Note: the PDK is modified. The flow below ran on ASAP7 with modified .lib files, in which the cells' delays, pin capacitances and power were randomly rescaled. The results are therefore not those of the original ASAP7. The other PDK files (.lef, .gds, wire RC) are unchanged.

File: src/rtl/ni_irq_ctrl_if.sv
`default_nettype none
// ============================================================================
// Module   : ni_irq_ctrl_if
// Purpose  : CPU configuration port of the NI interrupt controller.
//            The CPU side uses the master modport and the controller uses the
//            slave modport.
// Signals  : cfg_en_i    access strobe
//            cfg_we_i    byte write enables; all zero means a read
//            cfg_addr_i  byte address, word aligned
//            cfg_data_i  write data
//            cfg_data_o  registered read data
// Revision : 1.0 - initial release
// ============================================================================
interface ni_irq_ctrl_if #(
  parameter int ADDR_W = 8
) ();
  logic              cfg_en_i;
  logic [3:0]        cfg_we_i;
  logic [ADDR_W-1:0] cfg_addr_i;
  logic [31:0]       cfg_data_i;
  logic [31:0]       cfg_data_o;

  modport master (
    output cfg_en_i, cfg_we_i, cfg_addr_i, cfg_data_i,
    input  cfg_data_o
  );

  modport slave (
    input  cfg_en_i, cfg_we_i, cfg_addr_i, cfg_data_i,
    output cfg_data_o
  );
endinterface
`default_nettype wire

File: src/rtl/ni_irq_ctrl.sv
`default_nettype none
// ============================================================================
// Module   : ni_irq_ctrl
// Purpose  : Parametrised interrupt controller for the DMNI network interface.
//            Each source has an enable and a level/edge mode. Pending state
//            is held in a latch that software can set or clear with W1C
//            writes. A claim register returns the lowest active source. The
//            block drives the single CPU irq line.
// Ports    : clk_i   clock
//            rst_i   synchronous active-high reset
//            src_i   raw source levels (N_SRC)
//            gate_i  per-source suppression of irq_o (N_SRC)
//            irq_o   registered interrupt request
//            cfg     configuration port (ni_irq_ctrl_if.slave)
// Map      : 0x00 IE, 0x04 MODE, 0x08 IP (W1C), 0x0C SET, 0x10 CLAIM, 0x14 RAW
// Revision : 1.0 - initial release
// ============================================================================
module ni_irq_ctrl #(
  parameter int               N_SRC  = 8,
  parameter int               ADDR_W = 8,
  parameter logic [N_SRC-1:0] RST_IE = '0
) (
  input  wire logic             clk_i,
  input  wire logic             rst_i,
  input  wire logic [N_SRC-1:0] src_i,
  input  wire logic [N_SRC-1:0] gate_i,
  output logic                  irq_o,
  ni_irq_ctrl_if.slave          cfg
);

  localparam logic [ADDR_W-1:0] c_A_IE    = ADDR_W'(8'h00);
  localparam logic [ADDR_W-1:0] c_A_MODE  = ADDR_W'(8'h04);
  localparam logic [ADDR_W-1:0] c_A_IP    = ADDR_W'(8'h08);
  localparam logic [ADDR_W-1:0] c_A_SET   = ADDR_W'(8'h0C);
  localparam logic [ADDR_W-1:0] c_A_CLAIM = ADDR_W'(8'h10);
  localparam logic [ADDR_W-1:0] c_A_RAW   = ADDR_W'(8'h14);

  logic [N_SRC-1:0] r_ie;
  logic [N_SRC-1:0] r_mode;
  logic [N_SRC-1:0] r_latch;
  logic [N_SRC-1:0] r_src_q;
  logic [31:0]      r_rdata;

  logic             w_wr;
  logic             w_rd;
  logic [31:0]      w_bmask;
  logic [N_SRC-1:0] w_wmask;
  logic [N_SRC-1:0] w_wd;
  logic [N_SRC-1:0] w_ip;
  logic [N_SRC-1:0] w_act;
  logic             w_claim_vld;
  logic [7:0]       w_claim_id;
  logic [N_SRC-1:0] w_claim_oh;
  logic [N_SRC-1:0] w_set;
  logic [N_SRC-1:0] w_clr;
  logic [31:0]      w_rmux;

  assign w_wr = cfg.cfg_en_i && (cfg.cfg_we_i != 4'b0000);
  assign w_rd = cfg.cfg_en_i && (cfg.cfg_we_i == 4'b0000);

  // Byte-lane mask truncated to the implemented sources, so that bits at or
  // above N_SRC are never written.
  assign w_bmask = {{8{cfg.cfg_we_i[3]}}, {8{cfg.cfg_we_i[2]}},
                    {8{cfg.cfg_we_i[1]}}, {8{cfg.cfg_we_i[0]}}};
  assign w_wmask = N_SRC'(w_bmask);
  assign w_wd    = N_SRC'(cfg.cfg_data_i & w_bmask);

  // Level sources are pending directly from the pin. Edge sources are
  // pending only through the latch.
  assign w_ip  = r_latch | (~r_mode & src_i);
  assign w_act = w_ip & r_ie & ~gate_i;

  // Scan from the top so that the lowest active index is the last one written.
  always_comb begin
    w_claim_vld = 1'b0;
    w_claim_id  = 8'd0;
    for (int i = N_SRC - 1; i >= 0; i--) begin
      if (w_act[i]) begin
        w_claim_vld = 1'b1;
        w_claim_id  = 8'(i);
      end
    end
  end

  assign w_claim_oh = w_claim_vld ? (N_SRC'(1) << w_claim_id) : '0;

  // The set term is ORed in after the clear term, so an edge or a SET write
  // wins over a W1C or claim clear on the same bit in the same cycle.
  assign w_set = (r_mode & src_i & ~r_src_q)
               | ((w_wr && cfg.cfg_addr_i == c_A_SET) ? w_wd : '0);
  assign w_clr = ((w_wr && cfg.cfg_addr_i == c_A_IP) ? w_wd : '0)
               | ((w_rd && cfg.cfg_addr_i == c_A_CLAIM) ? w_claim_oh : '0);

  always_comb begin
    w_rmux = 32'd0;
    case (cfg.cfg_addr_i)
      c_A_IE:    w_rmux = 32'(r_ie);
      c_A_MODE:  w_rmux = 32'(r_mode);
      c_A_IP:    w_rmux = 32'(w_ip);
      c_A_CLAIM: w_rmux = {w_claim_vld, 23'd0, w_claim_id};
      c_A_RAW:   w_rmux = 32'(src_i);
      default:   w_rmux = 32'd0;
    endcase
  end

  always_ff @(posedge clk_i) begin
    if (rst_i) begin
      r_ie    <= RST_IE;
      r_mode  <= '0;
      r_latch <= '0;
      r_src_q <= '0;
      r_rdata <= 32'd0;
      irq_o   <= 1'b0;
    end else begin
      r_src_q <= src_i;
      r_latch <= (r_latch & ~w_clr) | w_set;
      irq_o   <= |w_act;
      if (w_wr && cfg.cfg_addr_i == c_A_IE) begin
        r_ie <= (r_ie & ~w_wmask) | w_wd;
      end
      if (w_wr && cfg.cfg_addr_i == c_A_MODE) begin
        r_mode <= (r_mode & ~w_wmask) | w_wd;
      end
      if (w_rd) begin
        r_rdata <= w_rmux;
      end
    end
  end

  assign cfg.cfg_data_o = r_rdata;

endmodule
`default_nettype wire
File: src/flat_wrapper.sv
// flat-port wrapper written by rule: the top's interface ports become plain ports
module ni_irq_ctrl_flat 
#(
  parameter int               N_SRC  = 8,
  parameter int               ADDR_W = 8,
  parameter logic [N_SRC-1:0] RST_IE = '0
)
  (clk_i, rst_i, src_i, gate_i, irq_o, cfg_cfg_en_i, cfg_cfg_we_i, cfg_cfg_addr_i, cfg_cfg_data_i, cfg_cfg_data_o);
  ni_irq_ctrl_if #(.ADDR_W(ADDR_W)) cfg_i ();
  input  wire logic clk_i;
  input  wire logic rst_i;
  input  wire logic [N_SRC-1:0] src_i;
  input  wire logic [N_SRC-1:0] gate_i;
  output logic irq_o;
  input wire logic [$bits(cfg_i.cfg_en_i)-1:0] cfg_cfg_en_i;
  input wire logic [$bits(cfg_i.cfg_we_i)-1:0] cfg_cfg_we_i;
  input wire logic [$bits(cfg_i.cfg_addr_i)-1:0] cfg_cfg_addr_i;
  input wire logic [$bits(cfg_i.cfg_data_i)-1:0] cfg_cfg_data_i;
  output wire logic [$bits(cfg_i.cfg_data_o)-1:0] cfg_cfg_data_o;
  assign cfg_i.cfg_en_i = cfg_cfg_en_i;
  assign cfg_i.cfg_we_i = cfg_cfg_we_i;
  assign cfg_i.cfg_addr_i = cfg_cfg_addr_i;
  assign cfg_i.cfg_data_i = cfg_cfg_data_i;
  assign cfg_cfg_data_o = cfg_i.cfg_data_o;
  ni_irq_ctrl #(.N_SRC(N_SRC), .ADDR_W(ADDR_W), .RST_IE(RST_IE)) u_core (.clk_i(clk_i), .rst_i(rst_i), .src_i(src_i), .gate_i(gate_i), .irq_o(irq_o), .cfg(cfg_i));
endmodule
File: config.mk
export PLATFORM = asap7
export DESIGN_NAME = ni_irq_ctrl_flat
export DESIGN_NICKNAME = d
export VERILOG_FILES = /design/src/rtl/ni_irq_ctrl_if.sv /design/src/rtl/ni_irq_ctrl.sv /design/src/flat_wrapper.sv
export SDC_FILE = /design/constraint.sdc
export NUM_CORES = 1
export LEC_CHECK = 0
export ABC_CLOCK_PERIOD_IN_PS = 420
export BUFFER_PORTS_ARGS = -buffer_cell BUFx2_ASAP7_75t_R
export CAP_MARGIN = 20
export CORE_ASPECT_RATIO = 0.5
export CORE_UTILIZATION = 30
export CORNER = TC
export DETAILED_ROUTE_END_ITERATION = 12
export MAX_ROUTING_LAYER = M5
export PLACE_DENSITY = 0.52
export SYNTH_ARGS = -nofsm -noshare
export SYNTH_HDL_FRONTEND = slang
export SYNTH_SLANG_ARGS = --single-unit
export TC_NLDM_LIB_FILES = /design/modified/asap7sc7p5t_AO_RVT_TT_nldm_211120.lib /design/modified/asap7sc7p5t_INVBUF_RVT_TT_nldm_220122.lib /design/modified/asap7sc7p5t_OA_RVT_TT_nldm_211120.lib /design/modified/asap7sc7p5t_SIMPLE_RVT_TT_nldm_211120.lib /design/modified/asap7sc7p5t_SEQ_RVT_TT_nldm_220123.lib
File: constraint.sdc
# times in ps, capacitances in fF
create_clock -name clk_i -period 420 [get_ports clk_i]
set_clock_uncertainty 10 [all_clocks]
set_input_delay 42 -clock clk_i [delete_from_list [all_inputs] [get_ports clk_i]]
set_output_delay 42 -clock clk_i [all_outputs]
set_load 0.5 [all_outputs]
File: asap7_excerpts/config.mk
# From asap7/config.mk (excerpt)
# A value set with ?= is a default, which the design's own settings replace.
export DONT_USE_CELLS          = *x1p*_ASAP7* *xp*_ASAP7*
export DONT_USE_CELLS          += SDF* ICG*
export MIN_ROUTING_LAYER       ?= M2
export MIN_CLK_ROUTING_LAYER   ?= M4
export MAX_ROUTING_LAYER       ?= M7
File: asap7_excerpts/tech.lef
# From asap7/lef/asap7_tech_1x_201209.lef (excerpt)
LAYER M1
  TYPE ROUTING ;
  DIRECTION VERTICAL ;
  PITCH 0.036 ;
  WIDTH 0.018 ;
END M1
LAYER M2
  TYPE ROUTING ;
  DIRECTION HORIZONTAL ;
  WIDTH 0.018 ;
  PITCH 0.045 0.036 ;
END M2
LAYER M3
  TYPE ROUTING ;
  DIRECTION VERTICAL ;
  PITCH 0.036 ;
  WIDTH 0.018 ;
END M3
LAYER M4
  TYPE ROUTING ;
  DIRECTION HORIZONTAL ;
  PITCH 0.048 ;
  WIDTH 0.024 ;
END M4
LAYER M5
  TYPE ROUTING ;
  DIRECTION VERTICAL ;
  PITCH 0.048 ;
  WIDTH 0.024 ;
END M5
LAYER M6
  TYPE ROUTING ;
  DIRECTION HORIZONTAL ;
  PITCH 0.064 ;
  WIDTH 0.032 ;
END M6
LAYER M7
  TYPE ROUTING ;
  DIRECTION VERTICAL ;
  PITCH 0.064 ;
  WIDTH 0.032 ;
  TYPE ROUTING ;
  DIRECTION VERTICAL ;
END M7
# From asap7/lef/asap7sc7p5t_28_R_1x_220121a.lef (excerpt)
SITE asap7sc7p5t
  CLASS CORE ;
  SIZE 0.054 BY 0.270 ;
END asap7sc7p5t
File: asap7_excerpts/setRC.tcl
# From asap7/setRC.tcl (excerpt)
# Resistance in kohm and capacitance in fF, per um of wire. Final timing uses extracted values instead.
set_layer_rc -layer M2 -resistance 4.62311E-02 -capacitance 1.84542E-01
set_layer_rc -layer M3 -resistance 3.63251E-02 -capacitance 1.53955E-01
set_layer_rc -layer M4 -resistance 2.03083E-02 -capacitance 1.89434E-01
set_layer_rc -layer M5 -resistance 1.93005E-02 -capacitance 1.71593E-01
set_layer_rc -layer M6 -resistance 1.18619E-02 -capacitance 1.76146E-01
set_layer_rc -layer M7 -resistance 1.25311E-02 -capacitance 1.47030E-01
set_wire_rc -signal -resistance 3.23151E-02 -capacitance 1.73323E-01
set_wire_rc -clock -resistance 5.13971E-02 -capacitance 1.44549E-01
File: asap7_excerpts/modified/cells.lib
/* Modified .lib (not the original ASAP7 values) */
/* Excerpt of the modified library that the flow read. It holds, for a selection of cell families,
   the type with the most instances after synthesis of run 1. It also covers part of the worst setup
   path after layout of run 1. Delay tables are given for some arcs of that path, cut to the rows
   and columns near its slews and loads. Where several tables fit an arc's edges, the slowest sets
   its delay; tables that set no delay on this path are left out. The other tables are samples, cut
   to their first index points. All files have the units and conditions of the first. Other cells,
   attributes and tables are omitted. */
/* /design/modified/asap7sc7p5t_AO_RVT_TT_nldm_211120.lib (modified) */
library (asap7sc7p5t_AO_RVT_TT_nldm_211120) {
  delay_model : table_lookup;
  capacitive_load_unit (1,ff);
  leakage_power_unit : "1pW";
  time_unit : "1ps";
  voltage_unit : "1V";
  input_threshold_pct_fall : 50;
  input_threshold_pct_rise : 50;
  nom_voltage : 0.7;
  output_threshold_pct_fall : 50;
  output_threshold_pct_rise : 50;
  slew_lower_threshold_pct_fall : 10;
  slew_lower_threshold_pct_rise : 10;
  slew_upper_threshold_pct_fall : 90;
  slew_upper_threshold_pct_rise : 90;
  lu_table_template (delay_template_7x7_x1) {
    variable_1 : input_net_transition;
    variable_2 : total_output_net_capacitance;
  }
  cell (AO21x1_ASAP7_75t_R) {
    area : 0.08748;
    leakage_power () {
      value : 143.173;
    }
    pin (Y) {
      direction : output;
      function : "(A1 * A2) + (B)";
      max_capacitance : 46.08;
      timing () {
        related_pin : "A2";
        timing_sense : positive_unate;
        timing_type : combinational;
        cell_fall (delay_template_7x7_x1) {
          index_1 ("20, 40");
          index_2 ("0.72, 1.44, 2.88");
          values ( \
            "30.5736, 34.519, 41.3539", \
            "37.0417, 41.1565, 48.2294" \
          );
        }
      }
    }
    pin (A1) {
      direction : input;
      capacitance : 0.43926;
      rise_capacitance : 0.43926;
      fall_capacitance : 0.432508;
    }
    pin (A2) {
      direction : input;
      capacitance : 0.450316;
      rise_capacitance : 0.450316;
      fall_capacitance : 0.449992;
    }
    pin (B) {
      direction : input;
      capacitance : 0.450882;
      rise_capacitance : 0.445963;
      fall_capacitance : 0.450882;
    }
  }
  cell (AO221x1_ASAP7_75t_R) {
    area : 0.1458;
    pin (Y) {
      direction : output;
      function : "(A1 * A2) + (B1 * B2) + (C)";
      max_capacitance : 46.08;
      timing () {
        related_pin : "B1";
        timing_sense : positive_unate;
        timing_type : combinational;
        when : "(A1 * !A2 * B2 * !C)";
        cell_fall (delay_template_7x7_x1) {
          index_1 ("10, 20, 40");
          index_2 ("2.88, 5.76");
          values ( \
            "49.3202, 62.7584", \
            "52.8048, 66.2943", \
            "60.396, 73.9364" \
          );
        }
      }
    }
    pin (A1) {
      direction : input;
      capacitance : 0.372809;
      rise_capacitance : 0.367288;
      fall_capacitance : 0.372809;
    }
    pin (A2) {
      direction : input;
      capacitance : 0.345709;
      rise_capacitance : 0.34396;
      fall_capacitance : 0.345709;
    }
    pin (B1) {
      direction : input;
      capacitance : 0.40909;
      rise_capacitance : 0.40894;
      fall_capacitance : 0.40909;
    }
    pin (B2) {
      direction : input;
      capacitance : 0.383114;
      rise_capacitance : 0.383114;
      fall_capacitance : 0.37873;
    }
    pin (C) {
      direction : input;
      capacitance : 0.38051;
      rise_capacitance : 0.375449;
      fall_capacitance : 0.38051;
    }
  }
  cell (AOI211x1_ASAP7_75t_R) {
    area : 0.17496;
    pin (Y) {
      direction : output;
      function : "(!A1 * !B * !C) + (!A2 * !B * !C)";
      max_capacitance : 46.08;
      timing () {
        related_pin : "A2";
        timing_sense : negative_unate;
        timing_type : combinational;
        cell_fall (delay_template_7x7_x1) {
          index_1 ("10, 20, 40");
          index_2 ("0.72, 1.44, 2.88");
          values ( \
            "21.4592, 27.0249, 37.9451", \
            "25.5231, 31.0925, 42.1464", \
            "32.9917, 39.7521, 50.8313" \
          );
        }
      }
    }
    pin (A1) {
      direction : input;
      capacitance : 0.648868;
      rise_capacitance : 0.642555;
      fall_capacitance : 0.648868;
    }
    pin (A2) {
      direction : input;
      capacitance : 0.714996;
      rise_capacitance : 0.702526;
      fall_capacitance : 0.714996;
    }
    pin (B) {
      direction : input;
      capacitance : 0.695731;
      rise_capacitance : 0.684901;
      fall_capacitance : 0.695731;
    }
    pin (C) {
      direction : input;
      capacitance : 0.76171;
      rise_capacitance : 0.76171;
      fall_capacitance : 0.761173;
    }
  }
  cell (AOI21x1_ASAP7_75t_R) {
    area : 0.11664;
    pin (Y) {
      direction : output;
      function : "(!A1 * !B) + (!A2 * !B)";
      max_capacitance : 23.04;
      timing () {
        related_pin : "A2";
        timing_sense : negative_unate;
        timing_type : combinational;
        cell_rise (delay_template_7x7_x1) {
          index_1 ("10, 20");
          index_2 ("0.36, 0.72, 1.44");
          values ( \
            "13.3686, 15.2284, 18.9802", \
            "16.3345, 18.4924, 22.4923" \
          );
        }
      }
    }
    pin (A1) {
      direction : input;
      capacitance : 0.878891;
      rise_capacitance : 0.868076;
      fall_capacitance : 0.878891;
    }
    pin (A2) {
      direction : input;
      capacitance : 0.760998;
      rise_capacitance : 0.760998;
      fall_capacitance : 0.760347;
    }
    pin (B) {
      direction : input;
      capacitance : 0.896152;
      rise_capacitance : 0.896152;
      fall_capacitance : 0.894596;
    }
  }
}
/* /design/modified/asap7sc7p5t_INVBUF_RVT_TT_nldm_220122.lib (modified) */
library (asap7sc7p5t_INVBUF_RVT_TT_nldm_211120) {
  lu_table_template (delay_template_7x7_x1) {
    variable_1 : input_net_transition;
    variable_2 : total_output_net_capacitance;
  }
  power_lut_template (power_template_7x7_x1) {
    variable_1 : input_transition_time;
    variable_2 : total_output_net_capacitance;
  }
  cell (BUFx2_ASAP7_75t_R) {
    area : 0.0729;
    leakage_power () {
      value : 211.46;
    }
    pin (Y) {
      direction : output;
      function : "A";
      max_capacitance : 92.16;
      timing () {
        related_pin : "A";
        timing_sense : positive_unate;
        timing_type : combinational;
        cell_rise (delay_template_7x7_x1) {
          index_1 ("5, 10, 20");
          index_2 ("1.44, 2.88, 5.76");
          values ( \
            "22.2808, 26.6431, 34.504", \
            "24.6197, 28.8903, 36.8952", \
            "28.87, 33.1695, 40.9956" \
          );
        }
      }
      internal_power () {
        related_pin : "A";
        rise_power (power_template_7x7_x1) {
          index_1 ("5, 10");
          index_2 ("1.44, 2.88");
          values ( \
            "0.253738, 0.265872", \
            "0.248416, 0.259543" \
          );
        }
      }
    }
    pin (A) {
      direction : input;
      capacitance : 0.550307;
      rise_capacitance : 0.550307;
      fall_capacitance : 0.550257;
    }
  }
  cell (INVx1_ASAP7_75t_R) {
    area : 0.04374;
    leakage_power () {
      value : 97.2017;
    }
    pin (Y) {
      direction : output;
      function : "!A";
      max_capacitance : 46.08;
      timing () {
        related_pin : "A";
        timing_sense : negative_unate;
        timing_type : combinational;
        cell_rise (delay_template_7x7_x1) {
          index_1 ("5, 10, 20");
          index_2 ("0.72, 1.44");
          values ( \
            "6.90715, 9.84125", \
            "8.69936, 11.6159", \
            "11.5932, 15.2686" \
          );
        }
      }
    }
    pin (A) {
      direction : input;
      capacitance : 0.570334;
      rise_capacitance : 0.570334;
      fall_capacitance : 0.570075;
    }
  }
}
/* /design/modified/asap7sc7p5t_OA_RVT_TT_nldm_211120.lib (modified) */
library (asap7sc7p5t_OA_RVT_TT_nldm_211120) {
  lu_table_template (delay_template_7x7_x1) {
    variable_1 : input_net_transition;
    variable_2 : total_output_net_capacitance;
  }
  cell (OA211x2_ASAP7_75t_R) {
    area : 0.11664;
    leakage_power () {
      value : 223.409;
    }
    pin (Y) {
      direction : output;
      function : "(A1 * B * C) + (A2 * B * C)";
      max_capacitance : 92.16;
      timing () {
        related_pin : "A1";
        timing_sense : positive_unate;
        timing_type : combinational;
        cell_rise (delay_template_7x7_x1) {
          index_1 ("5, 10");
          index_2 ("1.44, 2.88, 5.76");
          values ( \
            "27.3517, 31.7045, 38.9721", \
            "28.8166, 33.175, 40.4339" \
          );
        }
      }
    }
    pin (A1) {
      direction : input;
      capacitance : 0.390474;
      rise_capacitance : 0.386498;
      fall_capacitance : 0.390474;
    }
    pin (A2) {
      direction : input;
      capacitance : 0.413526;
      rise_capacitance : 0.413321;
      fall_capacitance : 0.413526;
    }
    pin (B) {
      direction : input;
      capacitance : 0.31505;
      rise_capacitance : 0.31505;
      fall_capacitance : 0.310039;
    }
    pin (C) {
      direction : input;
      capacitance : 0.323563;
      rise_capacitance : 0.323563;
      fall_capacitance : 0.316685;
    }
  }
}
/* /design/modified/asap7sc7p5t_SIMPLE_RVT_TT_nldm_211120.lib (modified) */
library (asap7sc7p5t_SIMPLE_RVT_TT_nldm_211120) {
  lu_table_template (delay_template_7x7_x1) {
    variable_1 : input_net_transition;
    variable_2 : total_output_net_capacitance;
  }
  power_lut_template (power_template_7x7_x1) {
    variable_1 : input_transition_time;
    variable_2 : total_output_net_capacitance;
  }
  cell (AND2x2_ASAP7_75t_R) {
    area : 0.08748;
    leakage_power () {
      value : 259.13;
    }
    pin (Y) {
      direction : output;
      function : "(A * B)";
      max_capacitance : 92.16;
      timing () {
        related_pin : "A";
        timing_sense : positive_unate;
        timing_type : combinational;
        cell_rise (delay_template_7x7_x1) {
          index_1 ("5, 10");
          index_2 ("1.44, 2.88");
          values ( \
            "17.0708, 20.2186", \
            "18.1349, 21.2732" \
          );
        }
      }
    }
    pin (A) {
      direction : input;
      capacitance : 0.410827;
      rise_capacitance : 0.410827;
      fall_capacitance : 0.399588;
    }
    pin (B) {
      direction : input;
      capacitance : 0.447374;
      rise_capacitance : 0.447121;
      fall_capacitance : 0.447374;
    }
  }
  cell (NAND2x1_ASAP7_75t_R) {
    area : 0.08748;
    leakage_power () {
      value : 191.595;
    }
    pin (Y) {
      direction : output;
      function : "(!A) + (!B)";
      max_capacitance : 46.08;
      timing () {
        related_pin : "A";
        timing_sense : negative_unate;
        timing_type : combinational;
        cell_rise (delay_template_7x7_x1) {
          index_1 ("10, 20, 40");
          index_2 ("0.72, 1.44");
          values ( \
            "11.6088, 14.5478", \
            "15.1207, 18.0043", \
            "20.4782, 24.3075" \
          );
        }
      }
      internal_power () {
        related_pin : "B";
        rise_power (power_template_7x7_x1) {
          index_1 ("5, 10");
          index_2 ("0.72, 1.44, 2.88");
          values ( \
            "0.205529, 0.213704, 0.220326", \
            "0.197443, 0.203849, 0.211258" \
          );
        }
      }
    }
    pin (A) {
      direction : input;
      capacitance : 0.70303;
      rise_capacitance : 0.70303;
      fall_capacitance : 0.677319;
    }
    pin (B) {
      direction : input;
      capacitance : 0.703135;
      rise_capacitance : 0.702079;
      fall_capacitance : 0.703135;
    }
  }
  cell (NOR2x1_ASAP7_75t_R) {
    area : 0.08748;
    leakage_power () {
      value : 95.1928;
    }
    pin (Y) {
      direction : output;
      function : "(!A * !B)";
      max_capacitance : 46.08;
      timing () {
        related_pin : "A";
        timing_sense : negative_unate;
        timing_type : combinational;
        cell_rise (delay_template_7x7_x1) {
          index_1 ("5, 10, 20");
          index_2 ("0.72, 1.44");
          values ( \
            "14.3391, 18.6737", \
            "16.6621, 21.031", \
            "20.3504, 25.2119" \
          );
        }
      }
    }
    pin (A) {
      direction : input;
      capacitance : 0.741006;
      rise_capacitance : 0.71317;
      fall_capacitance : 0.741006;
    }
    pin (B) {
      direction : input;
      capacitance : 0.752713;
      rise_capacitance : 0.752713;
      fall_capacitance : 0.750885;
    }
  }
  cell (OR2x2_ASAP7_75t_R) {
    area : 0.08748;
    leakage_power () {
      value : 229.785;
    }
    pin (Y) {
      direction : output;
      function : "(A) + (B)";
      max_capacitance : 92.16;
    }
    pin (A) {
      direction : input;
      capacitance : 0.420575;
      rise_capacitance : 0.41123;
      fall_capacitance : 0.420575;
    }
    pin (B) {
      direction : input;
      capacitance : 0.432234;
      rise_capacitance : 0.432234;
      fall_capacitance : 0.431234;
    }
  }
  cell (OR4x1_ASAP7_75t_R) {
    area : 0.10206;
    pin (Y) {
      direction : output;
      function : "(A) + (B) + (C) + (D)";
      max_capacitance : 46.08;
      timing () {
        related_pin : "D";
        timing_sense : positive_unate;
        timing_type : combinational;
        cell_fall (delay_template_7x7_x1) {
          index_1 ("40, 80, 160");
          index_2 ("0.72, 1.44, 2.88");
          values ( \
            "37.8059, 41.385, 47.1611", \
            "42.1152, 45.8062, 51.8114", \
            "48.2189, 52.1277, 58.3602" \
          );
        }
      }
    }
    pin (A) {
      direction : input;
      capacitance : 0.494825;
      rise_capacitance : 0.494825;
      fall_capacitance : 0.491773;
    }
    pin (B) {
      direction : input;
      capacitance : 0.45804;
      rise_capacitance : 0.449091;
      fall_capacitance : 0.45804;
    }
    pin (C) {
      direction : input;
      capacitance : 0.454655;
      rise_capacitance : 0.445734;
      fall_capacitance : 0.454655;
    }
    pin (D) {
      direction : input;
      capacitance : 0.470803;
      rise_capacitance : 0.460477;
      fall_capacitance : 0.470803;
    }
  }
  cell (TIELOx1_ASAP7_75t_R) {
    area : 0.04374;
    leakage_power () {
      value : 2.1026;
    }
    pin (L) {
      direction : output;
      function : "0";
    }
  }
}
/* /design/modified/asap7sc7p5t_SEQ_RVT_TT_nldm_220123.lib (modified) */
library (asap7sc7p5t_SEQ_RVT_TT_nldm_220123) {
  lu_table_template (delay_template_7x7) {
    variable_1 : input_net_transition;
    variable_2 : total_output_net_capacitance;
  }
  power_lut_template (passive_power_template_7x1) {
    variable_1 : input_transition_time;
  }
  cell (DFFHQNx1_ASAP7_75t_R) {
    area : 0.2916;
    leakage_power () {
      value : 468.663;
    }
    pin (QN) {
      direction : output;
      function : "IQN";
      max_capacitance : 46.08;
      timing () {
        related_pin : "CLK";
        timing_sense : non_unate;
        timing_type : rising_edge;
        cell_fall (delay_template_7x7) {
          index_1 ("10, 20, 40");
          index_2 ("1.44, 2.88, 5.76");
          values ( \
            "47.6535, 55.2216, 66.5299", \
            "50.6319, 58.1984, 69.5095", \
            "55.7547, 63.3197, 74.6327" \
          );
        }
      }
    }
    pin (CLK) {
      direction : input;
      capacitance : 0.351305;
      rise_capacitance : 0.351106;
      fall_capacitance : 0.351305;
      internal_power () {
        when : "(!D * !QN)";
        fall_power (passive_power_template_7x1) {
          index_1 ("5, 10");
          values ( \
            "0.84354, 0.838495" \
          );
        }
      }
    }
    pin (D) {
      direction : input;
      capacitance : 0.413528;
      rise_capacitance : 0.413528;
      fall_capacitance : 0.411222;
    }
    ff (IQN,IQNN) {
      clocked_on : "CLK";
      next_state : "!D";
    }
  }
}
(results with the modified .lib)
== Yosys cells after proc, flatten, opt, wreduce, memory -nomap -nowiden ==
Index checks and enable logic that the tools add are counted.

* Bits in registers: 65
* Bits in latches: 0
* Bits in writable memories: 0
* Memory bits (read-only): 0
* Input port bits: 63
* Output and inout port bits: 33
* Memories kept: 0

* Add/sub/neg operators: 0
* Multiply operators: 0
* Div/mod/pow operators: 0
* $lt $le $gt $ge: 0
* Eq/ne operators: 5
* Shift-type cells: 1
* Multiplexer cells: 21
* Bitwise operators: 20
* Reductions and logical operators: 11

{| class="wikitable"
|+ Operators with widths
! operator !! count
|-
| 32-bit one-hot mux with 5 select lines || 1
|-
| 8-bit bitwise AND || 9
|-
| 8-bit bitwise OR || 6
|-
| 8-bit NOT || 5
|-
| 8-bit two-way mux || 4
|-
| 3-bit two-way mux || 8
|-
| 8-bit by 4-bit equality test with 1-bit output (second input constant) || 2
|-
| 8-bit by 5-bit equality test with 1-bit output (second input constant) || 2
|-
| 8-bit by 3-bit equality test with 1-bit output (second input constant) || 1
|-
| 8-bit logical NOT || 1
|-
| 1-bit two-way mux || 8
|-
| 8-bit OR reduction || 1
|-
| 1-bit by 3-bit << shifter with 8-bit output (first input constant) || 1
|-
| 1-bit logical AND || 7
|-
| 4-bit logical NOT || 1
|-
| 4-bit nonzero test || 1
|}

== Longest topological paths before layout ==
Gate-level depths: netlist of run 1.

* Depth after elaboration: 20
* Gate-level depth with buffers: 9
* Gate-level depth less buffers: 6

== Worst setup path after synthesis of run 1 ==
OpenSTA, ideal clock, no wires.

* Path kind: input to register
* Start point: input port cfg_cfg_addr_i[5]
* End point: register u_core.r_mode[3]
* Data arrival time: 284.2 ps
* Slack: 112.7 ps
* Stages: 9
* Path through: OR4x1 -> OR5x1 -> BUFx6f -> OR2x6 -> BUFx12f -> BUFx12f -> NAND2x1 -> OA211x2 -> BUFx6f

* Longest elaborated chain between the ends: 2

{| class="wikitable"
|+ Ends and longest elaborated chain
! element !! line !! text
|-
| start: declaration || flat_wrapper.sv:17 || <nowiki>input wire logic [$bits(cfg_i.cfg_addr_i)-1:0] cfg_cfg_addr_i;</nowiki>
|-
| 8-bit by 3-bit equality test with 1-bit output || ni_irq_ctrl.sv:121 || <nowiki>if (w_wr && cfg.cfg_addr_i == c_A_MODE) begin</nowiki>
|-
| 1-bit logical AND || ni_irq_ctrl.sv:121 ||
|-
| end signal: assignment || ni_irq_ctrl.sv:122 || <nowiki>r_mode <= (r_mode & ~w_wmask) | w_wd;</nowiki>
|-
| end: declaration || ni_irq_ctrl.sv:39 || <nowiki>logic [N_SRC-1:0] r_mode;</nowiki>
|}

Every way passes these cells.
A chain may end at the register's enable or synchronous reset.

== Worst setup path in the final report of run 1 ==
* Start point: register u_core.r_mode[6]
* End point: register u_core.r_rdata[0], in the netlist u_core.cfg.cfg_data_o[0]

* Longest elaborated chain between the ends: 13

{| class="wikitable"
|+ Ends and longest elaborated chain
! element !! line !! text
|-
| 8-bit NOT || ni_irq_ctrl.sv:70 || <nowiki>assign w_ip = r_latch | (~r_mode & src_i);</nowiki>
|-
| 8-bit bitwise AND || ni_irq_ctrl.sv:70 ||
|-
| 8-bit bitwise OR || ni_irq_ctrl.sv:70 ||
|-
| 8-bit bitwise AND (2 in series) || ni_irq_ctrl.sv:71 || <nowiki>assign w_act = w_ip & r_ie & ~gate_i;</nowiki>
|-
| 3-bit two-way mux (7 in series) || ni_irq_ctrl.sv:78 || <nowiki>if (w_act[i]) begin</nowiki>
|-
| 32-bit one-hot mux with 5 select lines || ni_irq_ctrl.sv:96 || <nowiki>case (cfg.cfg_addr_i)</nowiki>
|-
| end signal: assignment || ni_irq_ctrl.sv:125 || <nowiki>r_rdata <= w_rmux;</nowiki>
|-
| end: declaration || ni_irq_ctrl.sv:42 || <nowiki>logic [31:0] r_rdata;</nowiki>
|}

Every way passes these cells.

== Cells and area after synthesis of run 1, for the excerpt's cell types ==
{| class="wikitable"
|+ Instances and area
! library cell !! count !! area (µm²)
|-
| DFFHQNx1 || 42 || 12.247
|-
| BUFx2 || 38 || 2.770
|-
| INVx1 || 32 || 1.400
|-
| NAND2x1 || 31 || 2.712
|-
| OA211x2 || 23 || 2.683
|-
| AO21x1 || 21 || 1.837
|-
| AND2x2 || 15 || 1.312
|-
| AOI21x1 || 8 || 0.933
|-
| NOR2x1 || 8 || 0.700
|-
| OR2x2 || 8 || 0.700
|-
| OR4x1 || 6 || 0.612
|-
| AOI211x1 || 5 || 0.875
|-
| AO221x1 || 5 || 0.729
|-
| TIELOx1 || 1 || 0.044
|-
| types not in the excerpt (17) || 63 || 7.859
|-
| all cells || 306 || 37.412
|}

== Worst setup path after layout of run 1, arc by arc ==
Loads are pin plus wire capacitance. Wire resistance can move a delay away from a plain table lookup.

* Path kind: register to register
* Clock arrival at the launching flip-flop: 72.8 ps

{| class="wikitable"
|+ Arcs
! library cell !! pins !! edge in and out !! wire delay to the input (ps) !! slew at the input (ps) !! fanout !! output load (fF) !! cell delay (ps)
|-
| DFFHQNx1 || CLK to QN || rise to fall || 0.0 || 27.2 || 5 || 3.97 || 64.2
|-
| NAND2x1 || A to Y || fall to rise || 0.2 || 39.5 || 1 || 0.91 || 21.3
|-
| AOI211x1 || A2 to Y || rise to fall || 0.1 || 21.0 || 3 || 1.85 || 34.6
|-
| OR4x1 || D to Y || fall to fall || 0.1 || 46.5 || 2 || 1.33 || 41.5
|-
| AO221x1 || B1 to Y || fall to fall || 0.1 || 16.5 || 3 || 3.28 || 53.2
|-
| AO21x1 || A2 to Y || fall to fall || 0.4 || 39.3 || 1 || 1.28 || 39.9
|-
| AOI21x1 || A2 to Y || fall to rise || 0.2 || 18.7 || 1 || 0.46 || 16.6
|}

* Data arrival time: 345.4 ps
* Required time: 471.1 ps
* Slack: 125.8 ps

(results with the modified .lib)
==> results of run 1 <==
worst paths after layout:
path | start | to | slack, ps | depth (start not counted)
worst max-delay path | u_core.r_mode[6] | u_core.cfg.cfg_data_o[0] | 126 | 6
worst min-delay path | rst_i | u_core.cfg.cfg_data_o[0] | 3 | 3
worst max register to register | u_core.r_mode[6] | u_core.cfg.cfg_data_o[0] | 126 | 6
worst min register to register | u_core.cfg.cfg_data_o[5] | u_core.cfg.cfg_data_o[5] | 48 | 1
area by class of cell:
| class | count | area [um^2] |
|---|---|---|
| well taps | 56 | 1.63 |
| clock buffers | 8 | 1.04 |
| fillers | 626 | 77.6 |
| repair buffers | 65 | 4.74 |
| multi-input cells | 182 | 19.1 |
| tie cells | 23 | 1.01 |
| inverters | 32 | 1.40 |
| flip-flops and latches | 42 | 12.2 |
critical path, delay by kind of cell (launching register included):
kind | cells | cell delay (ps)
AO/OA/AOI/OAI | 4 | 144
flip-flops | 1 | 64
AND/OR/NAND/NOR | 2 | 63
per-stage QoR:
stage               util (%)  setup slack, ps  power [uW]  hold slack, ps  cell area [um^2]
detailed placement      32.7             79.3         205            48.8              38.9
global placement        32.7             79.6         204            47.8              38.9
floorplan                  -              113         197            28.7              38.4
CTS                     34.7              124         303            3.44              41.2
global route            34.7              114         308            2.63              41.2
finish                  34.7              126         302            2.96              41.2
layout by cell type (no fill, tap or decap), types with 5 or more instances in the layout:
master    netlist  routed
BUFx2          38      65
AO32x1          9       9
BUFx4           0       5
AO21x1         21      21
OA21x2         17      17
AND2x2         15      15
AOI21x1         8       8
OR2x2           8       8
TIELOx1         1      23
AOI211x1        5       5
NAND2x1        31      31
OA211x2        23      23
DFFHQNx1       42      42
OR4x1           6       6
INVx1          32      32
AO221x1         5       5
NOR2x1          8       8
metal layers:
layer  GRT usage (%)  vias to the layer above  routed length, um
M4              2.06                       47                 74
M5              1.96                        0                 41
M3              11.0                      161                359
M1                 -                     1109                  -
M2              14.0                     1520                384
M7                 -                        -                  0
M6                 -                        0                  0
state kept, by name, indices dropped and copies added (netlist names):
signal / flops
u_core.cfg.cfg_data_o: 9
u_core.r_ie: 8
u_core.r_latch: 8
u_core.r_mode: 8
u_core.r_src_q: 8
u_core.irq_o: 1
logic make-up after synthesis:
logic type / count (synthesis)
other cells: 1
simple gates: 84
buf+inv: 81
flops: 42
compound gates: 98
power groups by stage:
stage | combinational, uW | clock, uW | sequential [uW]
2_1_floorplan | 14.5 | 0 | 183
3_3_place_gp | 21.2 | 0 | 183
3_5_place_dp | 21.5 | 0 | 183
4_1_cts | 25.1 | 103 | 175
5_1_grt | 26.7 | 106 | 175
6_report | 25.3 | 102 | 175
timing repair:
action / in CTS / in global routing
resized for setup: 0 / 0
hold buffers: 17 / 0
endpoints found under the hold margin: 28 / 0
==> metrics.txt, run 1 <==
status finished, final reports clean; deepest level of the CTS H-tree 2; Worst Tran Pin Value between 200 and 250 ps; Final Cycle Share around 70%; Setup crit end kind flip-flop; wire per inst roughly 2.1 um; Placer Congestion between 0.5 and 0.6; warning count from the yosys run 1; Clk Latency, worst-skew pair 74 ps; Cells after DPL 383; Yosys reg bits between 40 and 50; CP Cell Sequence NAND2x1 -> AOI211x1 -> OR4x1 -> AO221x1 -> AO21x1 -> AOI21x1; Antenna diodes 0; post-CTS setup buffer count 0; fraction of registers with async set/reset 0%; first-pass GRT wire length between 1 and 1.5 mm; minimum clock period 294 ps; Layout Cells excl Fill just over 400; final net count 414; Worst path max stage delay 64 ps; Flop pwr share between 50% and 60%; synthesized area 37.4 um^2; Worst EP required 471 ps; Rows 28; Synth area leaders DFFHQNx1, BUFx2, NAND2x1; XOR/XNOR Fraction of Synth Area 0%; top-area cell type share of the netlist area around 33%; NetSw about 45 uW; vias in the first global route around 2800; Die Span Y between 9 and 10 um; final setup fails 0; Die Width between 15 and 20 um; total die area approximately 180 um^2; Pre-antenna DRT Iters 4; GRT Total Usage under 10%; CP arrival ~350 ps; Synth Instances ~300; worst-path fanout max 5; total CTS buffers 5; mean area per synthesized cell 0.122 um^2; Crit-path slowest cell DFFHQNx1; Leak 0.0620 uW; Initial Utilization a little under a third; leading area contributor after synthesis DFFHQNx1; Layout area overhead 10.1%; largest net degree at the start of global routing 39; post-synthesis simple-gate area fraction 20.9%; clk slew on worst S/H paths 27 ps; core area around 120 um^2; Fmax approximately 3400 MHz; Power Internal 258 uW; Final Slew Violations 0; Remaining DRCs 0; Comb pwr share around 8.4%; PortBufs 48; post-synthesis compound-gate area fraction a little under a third; post-route ant nets 0; startpoint types flip-flop; largest family of logic cells by synthesized area compound AO/OA/AOI/OAI gates; count leader, synth DFFHQNx1; PD cells approximately 7300 nW/um^2; Iter 0 DRT Violations 70; CTS Buffer Depth 2; sequential-to-total area share from yosys stat roughly 33%; clock sinks 42; final hold violation count 0; ys flop type DFFHQNx1; Max Cap Violations 0; Setup TNS 0 ps; RSZ-0062 raised after global routing false; Clk pwr share 33.6%; synth cell count leaders DFFHQNx1, BUFx2, INVx1; distinct cell type count after synthesis 31; vias approximately 2800; GR Overflow Total 0; TritonCTS clock tree done; DP HPWL ~650 um; Via density ~7.0; switching share of power 14.7%; post-synthesis adder-cell area fraction 0%; Root Buffer BUFx4; Hold/Removal Path Class input pin to flip-flop; maximum vdd ir drop around 1500 uV; Ports 96; ratio of cells with drive above 1 in the final layout about two fifths; final wirelength approximately 860 um; crit path kind flip-flop to flip-flop; Max-slew headroom between 30 and 40%
No activity file was read; power rests on OpenSTA's default activity.
==> run 2: changes to the inputs <==
--- a/config.mk
+++ b/config.mk
@@ -5,7 +5,7 @@
 export SDC_FILE = /design/constraint.sdc
 export NUM_CORES = 1
 export LEC_CHECK = 0
-export ABC_CLOCK_PERIOD_IN_PS = 420
+export ABC_CLOCK_PERIOD_IN_PS = 250
 export BUFFER_PORTS_ARGS = -buffer_cell BUFx2_ASAP7_75t_R
 export CAP_MARGIN = 20
 export CORE_ASPECT_RATIO = 0.5
@@ -13,7 +13,7 @@
 export CORNER = TC
 export DETAILED_ROUTE_END_ITERATION = 12
 export MAX_ROUTING_LAYER = M5
-export PLACE_DENSITY = 0.52
+export PLACE_DENSITY = 0.54
 export SYNTH_ARGS = -nofsm -noshare
 export SYNTH_HDL_FRONTEND = slang
 export SYNTH_SLANG_ARGS = --single-unit
==> constraint.sdc (replaced) <==
# times in ps, capacitances in fF
create_clock -name clk_i -period 250 [get_ports clk_i]
set_clock_uncertainty 10 [all_clocks]
set_input_delay 25 -clock clk_i [delete_from_list [all_inputs] [get_ports clk_i]]
set_output_delay 25 -clock clk_i [all_outputs]
set_load 0.5 [all_outputs]
(results with the modified .lib)
==> run 2 against run 1 <==
Effect of this change: cell area up 9.4%; critical path depth is 1 higher; via count increased by 6.2%; worst hold slack improved by 0.14 ps; the run now ends with negative setup slack unresolved; highest routed layer unchanged; non-clock buffer count is 46 higher; routed wire length increased by 3.8%; count of clock-buffer cells in the layout shrank 2.
==> metrics.txt, run 2 (synthesis results as in run 1) <==
status complete, but fails checks; failing checks negative setup slack; Clk pwr share around 29%; Via density between 6 and 7; FILL cells a little over 600; Root Buffer BUFx4; CTS Buffer Depth 2; Clk Latency, worst-skew pair 75 ps; Comb pwr share roughly 11%; Worst Tran Pin Value around 110 ps; Fmax about 3800 MHz; Final Cycle Share 105%; Setup crit end kind flip-flop; final net count between 400 and 500; pre-CTS setup slack -50.3 ps; Die Width roughly 18 um; vias in the first global route 2838; most frequent cells in the layout BUFx2, DFFHQNx1, BUFx3; Iter 0 DRT Violations 76; GRT Total Usage roughly 8%; maximum vdd ir drop around 2300 uV; Initial Utilization between 30% and 40%; RR Endpoint u_core.cfg.cfg_data_o[31]; Setup crit end u_core.cfg.cfg_data_o[31]; Worst EP required between 300 and 400 ps; final hold violation count 0; WL M2 between 300 and 400 um; Hold/Removal Path Class input pin to flip-flop; final wirelength 892 um; first-pass GRT wire length around 1.4 mm; Worst path top cell family by delay simple AND/OR/NAND/NOR gates; PortBufs 48; startpoint types flip-flop; Leak between 0.07 and 0.08 uW; clock sinks 42; worst-path fanout max 3; cell mode on critical path OR4x1; core area 119 um^2; Pre-antenna DRT Iters 4; r2r setup slk -13 ps; Layout Cells excl Fill 454; minimum clock period between 200 and 300 ps; DP HPWL ~690 um; deepest level of the CTS H-tree 2; worst reg-to-reg path cell count 7; largest net degree at the start of global routing 28; Max-slew headroom between 60% and 70%; PD cells 10900 nW/um^2; vias approximately 3000; RSZ-0062 raised after global routing true; WL M4 roughly 85 um; commonest non-fill, non-tap cell in the layout BUFx2; Worst path depth 7; clk slew on worst S/H paths between 20 and 30 ps; FF-to-FF Start u_core.r_mode[6]; Cells after DPL roughly 420; total die area roughly 180 um^2; Remaining DRCs 0; setup slack after layout -13.2 ps; post-route ant nets 0; max reg flops 9; crit path kind flip-flop to flip-flop; CP Buf/Inv Count 1; DR WL M3 between 300 and 400 um; Rows 28; Final Slew Violations 0; GR Overflow Total 0; Antenna diodes 0; TritonCTS clock tree done; NetSw around 80 uW; Placer Congestion around 0.60; CP Cell Sequence NAND2x1 -> AOI211x1 -> BUFx3 -> OR4x1 -> OR4x1 -> AO22x1 -> AND2x2; total CTS buffers 5; Max Cap Violations 0; Flop pwr share about three fifths; Worst Setup SP u_core.r_mode[6]; Worst path max stage delay roughly 53 ps; Ports between 90 and 100; switching share of power roughly 16%; total power 490 uW; final setup fails 5; Layout area overhead 20.4%; Power Internal about 410 uW; ratio of cells with drive above 1 in the final layout approximately 47%; CP arrival around 330 ps; wire per inst just under 2 um; Crit-path slowest cell DFFHQNx1; Die Span Y approximately 10 um
-- run 2: cell count changes in the layout (fill, tap and decap cells not counted), sizes merged --
cell	change
INV	+2
BUF	+44
-- run 2: layout make-up --
class / instances / area, um^2 / share of cell area [%]
tap: 56 / 1.63 / 3.62
tie: 23 / 1.01 / 2.23
timing repair buffer: 111 / 8.72 / 19.4
clock inverter: 2 / 0.146 / 0.324
inverter: 32 / 1.40 / 3.11
clock buffer: 6 / 0.714 / 1.59
sequential: 42 / 12.2 / 27.2
multi-input combinational: 182 / 19.2 / 42.6
-- run 2: power groups by stage --
stage          logic, uW  clock network, uW  registers (uW)
2_1_floorplan       24.4                  0             307
3_3_place_gp        44.9                  0             307
3_5_place_dp        45.2                  0             307
4_1_cts             53.1                143             295
5_1_grt             56.9                150             295
6_report            54.1                141             295
-- run 2: repair_timing --
| item | 4_1_cts | 5_1_grt |
|---|---|---|
| setup endpoints to repair | 5 | 7 |
| resized for setup | 0 | 1 |
| setup buffers | 0 | 1 |
| endpoints found under the hold margin | 38 | 4 |
| pin swaps | 3 | 3 |
| hold buffers | 22 | 2 |
-- run 2: layer usage --
metal / track usage [%] / share of wire, % / vias up
M7: - / 0 / -
M2: 15.5 / 44 / 1570
M6: - / 0 / 0
M5: 2.10 / 4.8 / 0
M1: - / - / 1201
M3: 10.9 / 41 / 198
M4: 1.84 / 9.5 / 44
-- run 2: per-stage QoR --
stage	TNS, ps	hold WS (ps)	util [%]	cell area [um^2]
floorplan	-238	11.7	-	38.4
global placement	-624	47.0	35.6	42.3
detailed placement	-707	46.9	35.6	42.3
CTS	-40.2	0.803	37.7	44.8
global route	-99.9	0.314	37.9	45.1
finish	-34.0	3.10	37.9	45.1
-- run 2: worst min-delay path by stage --
stage,endpoint,slack (ps),from,cells past startpoint
CTS,u_core.r_ie[2],0.8,cfg_cfg_data_i[2],3
detailed placement,u_core.cfg.cfg_data_o[5],47,u_core.cfg.cfg_data_o[5],1
global placement,u_core.r_src_q[1],47,src_i[1],2
finish,u_core.r_ie[5],3,cfg_cfg_data_i[5],3
floorplan,u_core.cfg.cfg_data_o[0],12,rst_i,1
global route,u_core.r_mode[6],0.3,cfg_cfg_data_i[6],3
-- run 2: worst register-to-register path, stage delays in order (launching register included) --
cell and delay, ps:
DFFHQNx1 53, NAND2x1 14, AOI211x1 27, BUFx3 36, OR4x1 34, OR4x1 36
AO22x1 34, AND2x2 18
==> run 3: changes to the inputs <==
--- a/config.mk
+++ b/config.mk
@@ -5,7 +5,7 @@
 export SDC_FILE = /design/constraint.sdc
 export NUM_CORES = 1
 export LEC_CHECK = 0
-export ABC_CLOCK_PERIOD_IN_PS = 250
+export ABC_CLOCK_PERIOD_IN_PS = 230
 export BUFFER_PORTS_ARGS = -buffer_cell BUFx2_ASAP7_75t_R
 export CAP_MARGIN = 20
 export CORE_ASPECT_RATIO = 0.5
==> constraint.sdc (replaced) <==
# times in ps, capacitances in fF
create_clock -name clk_i -period 230 [get_ports clk_i]
set_clock_uncertainty 10 [all_clocks]
set_input_delay 23 -clock clk_i [delete_from_list [all_inputs] [get_ports clk_i]]
set_output_delay 23 -clock clk_i [all_outputs]
set_load 5 [all_outputs]
(results with the modified .lib)
==> run 3 against run 2 <==
Effect of this change: the flow still finishes with violations (negative setup slack); core utilization rose by 0.69 points; highest routed layer unchanged; largest power group unchanged; clock power about the same; critical path type unchanged; global-route usage is 0.30 points higher.
==> metrics.txt, run 3 (synthesis results as in run 1) <==
Remaining DRCs 0; crit path kind flip-flop to flip-flop; ratio of cells with drive above 1 in the final layout 48.0%; register area roughly 12 um^2; WL M4 79 um; largest net degree at the start of global routing 23; switching share of power 17.8%; CP arrival 318 ps; most frequent cells in the layout BUFx2, BUFx3, DFFHQNx1; Ports 96; Setup crit end kind flip-flop; Max-slew headroom about two thirds; commonest non-fill, non-tap cell in the layout BUFx2; vias ~3100; GRT Total Usage ~8.3%; Leak between 0.07 and 0.08 uW; Rows 28; worst-path fanout max 3; total die area ~180 um^2; final hold violation count 0; Hold/Removal Path Class input pin to flip-flop; Initial Utilization between 30% and 40%; Placer Congestion between 0.6 and 0.7; NetSw 94.6 uW; Final Cycle Share 116%; PD cells around 12000 nW/um^2; Worst Tran Pin Value about 110 ps; Via density about 6.6; Root Buffer BUFx4; Power Internal around 440 uW; setup slack after layout -36.0 ps; footprint of the multi-input gates around 19 um^2; final setup fails 9; Clk pwr share about a quarter; PortBufs 48; Max Cap Violations 0; startpoint types flip-flop; deepest level of the CTS H-tree 2; Final Instance Area around 46 um^2; Die Width 17.8 um; clock sinks between 40 and 50; Die Span Y 9.90 um; max reg flops 9; CTS Buffer Depth 2; total power 531 uW; DR WL M3 380 um; minimum clock period roughly 270 ps; vias in the first global route 2910; Pre-antenna DRT Iters 4; WL M2 434 um; FILL cells 600; wire per inst 2.01 um; Flop pwr share 60.4%; failing checks negative setup slack; Clk Latency, worst-skew pair around 74 ps; maximum vdd ir drop 2320 uV; GR Overflow Total 0; DP HPWL 713 um; hold_ws between 2 and 3 ps; Layout area overhead 22.6%; placed cell area ~43 um^2; post-route ant nets 0; Comb pwr share between 10% and 20%; Worst EP required around 280 ps; status complete, but fails checks; final net count 467; Setup TNS -179 ps; Fmax 3760 MHz; Iter 0 DRT Violations 73; clk slew on worst S/H paths roughly 28 ps; Antenna diodes 0; first-pass GRT wire length between 1 and 1.5 mm; RSZ-0062 raised after global routing true; core area 119 um^2; TritonCTS clock tree done; final wirelength slightly above 900 um; Final Slew Violations 0; total CTS buffers 5
-- run 3: power by group through the flow --
stage | Combinational [uW] | Sequential, uW | Clock [uW]
2_1_floorplan | 39.7 | 334 | 0
3_3_place_gp | 60.5 | 334 | 0
3_5_place_dp | 61.0 | 334 | 0
4_1_cts | 68.7 | 320 | 142
5_1_grt | 73.2 | 320 | 148
6_report | 70.0 | 320 | 140
-- run 3: metal layers --
layer | global-route usage, % | share of wire [%] | up-vias
M7 | - | 0 | -
M5 | 2.05 | 3.2 | 0
M4 | 1.86 | 8.5 | 36
M6 | - | 0 | 0
M1 | - | - | 1214
M2 | 16.3 | 47 | 1615
M3 | 11.2 | 41 | 187
-- run 3: cell type report --
type | count | area share, %
timing repair buffer | 118 | 20.4
inverter | 32 | 3.05
sequential | 42 | 26.7
tap | 56 | 3.56
clock buffer | 7 | 1.62
multi-input combinational | 182 | 42.5
tie | 23 | 2.19
-- run 3: final timing paths --
check	start	endpoint	slack (ps)	depth (start not counted)
setup / recovery	u_core.r_mode[6]	u_core.cfg.cfg_data_o[0]	-36	6
hold / removal	cfg_cfg_data_i[1]	u_core.r_ie[1]	3	3
setup reg to reg	u_core.r_mode[6]	u_core.cfg.cfg_data_o[0]	-36	6
hold reg to reg	u_core.cfg.cfg_data_o[5]	u_core.cfg.cfg_data_o[5]	47	1
-- run 3: repair_timing --
action | 4_1_cts | 5_1_grt
setup endpoints to repair | 9 | 10
hold endpoints to repair | 37 | 3
setup buffers | 1 | 3
pin swaps | 15 | 4
resized for setup | 2 | 1
hold buffers | 19 | 3
-- run 3: stage by stage --
stage / setup slack [ps] / utilization [%] / std cells
finish: -36.0 / 38.6 / 460
detailed placement: -69.5 / 36.1 / 427
global placement: -66.7 / 36.1 / 427
floorplan: -50.3 / - / 328
global route: -43.2 / 38.6 / 460
CTS: -35.0 / 38.1 / 454
-- run 3: critical path: stages, from the launching register on --
cell and delay [ps]:
DFFHQNx1 53, NAND2x1 15, AOI211x1 28, OR4x1 41, AO221x1 53, AO21x1 38
AOI21x1 15
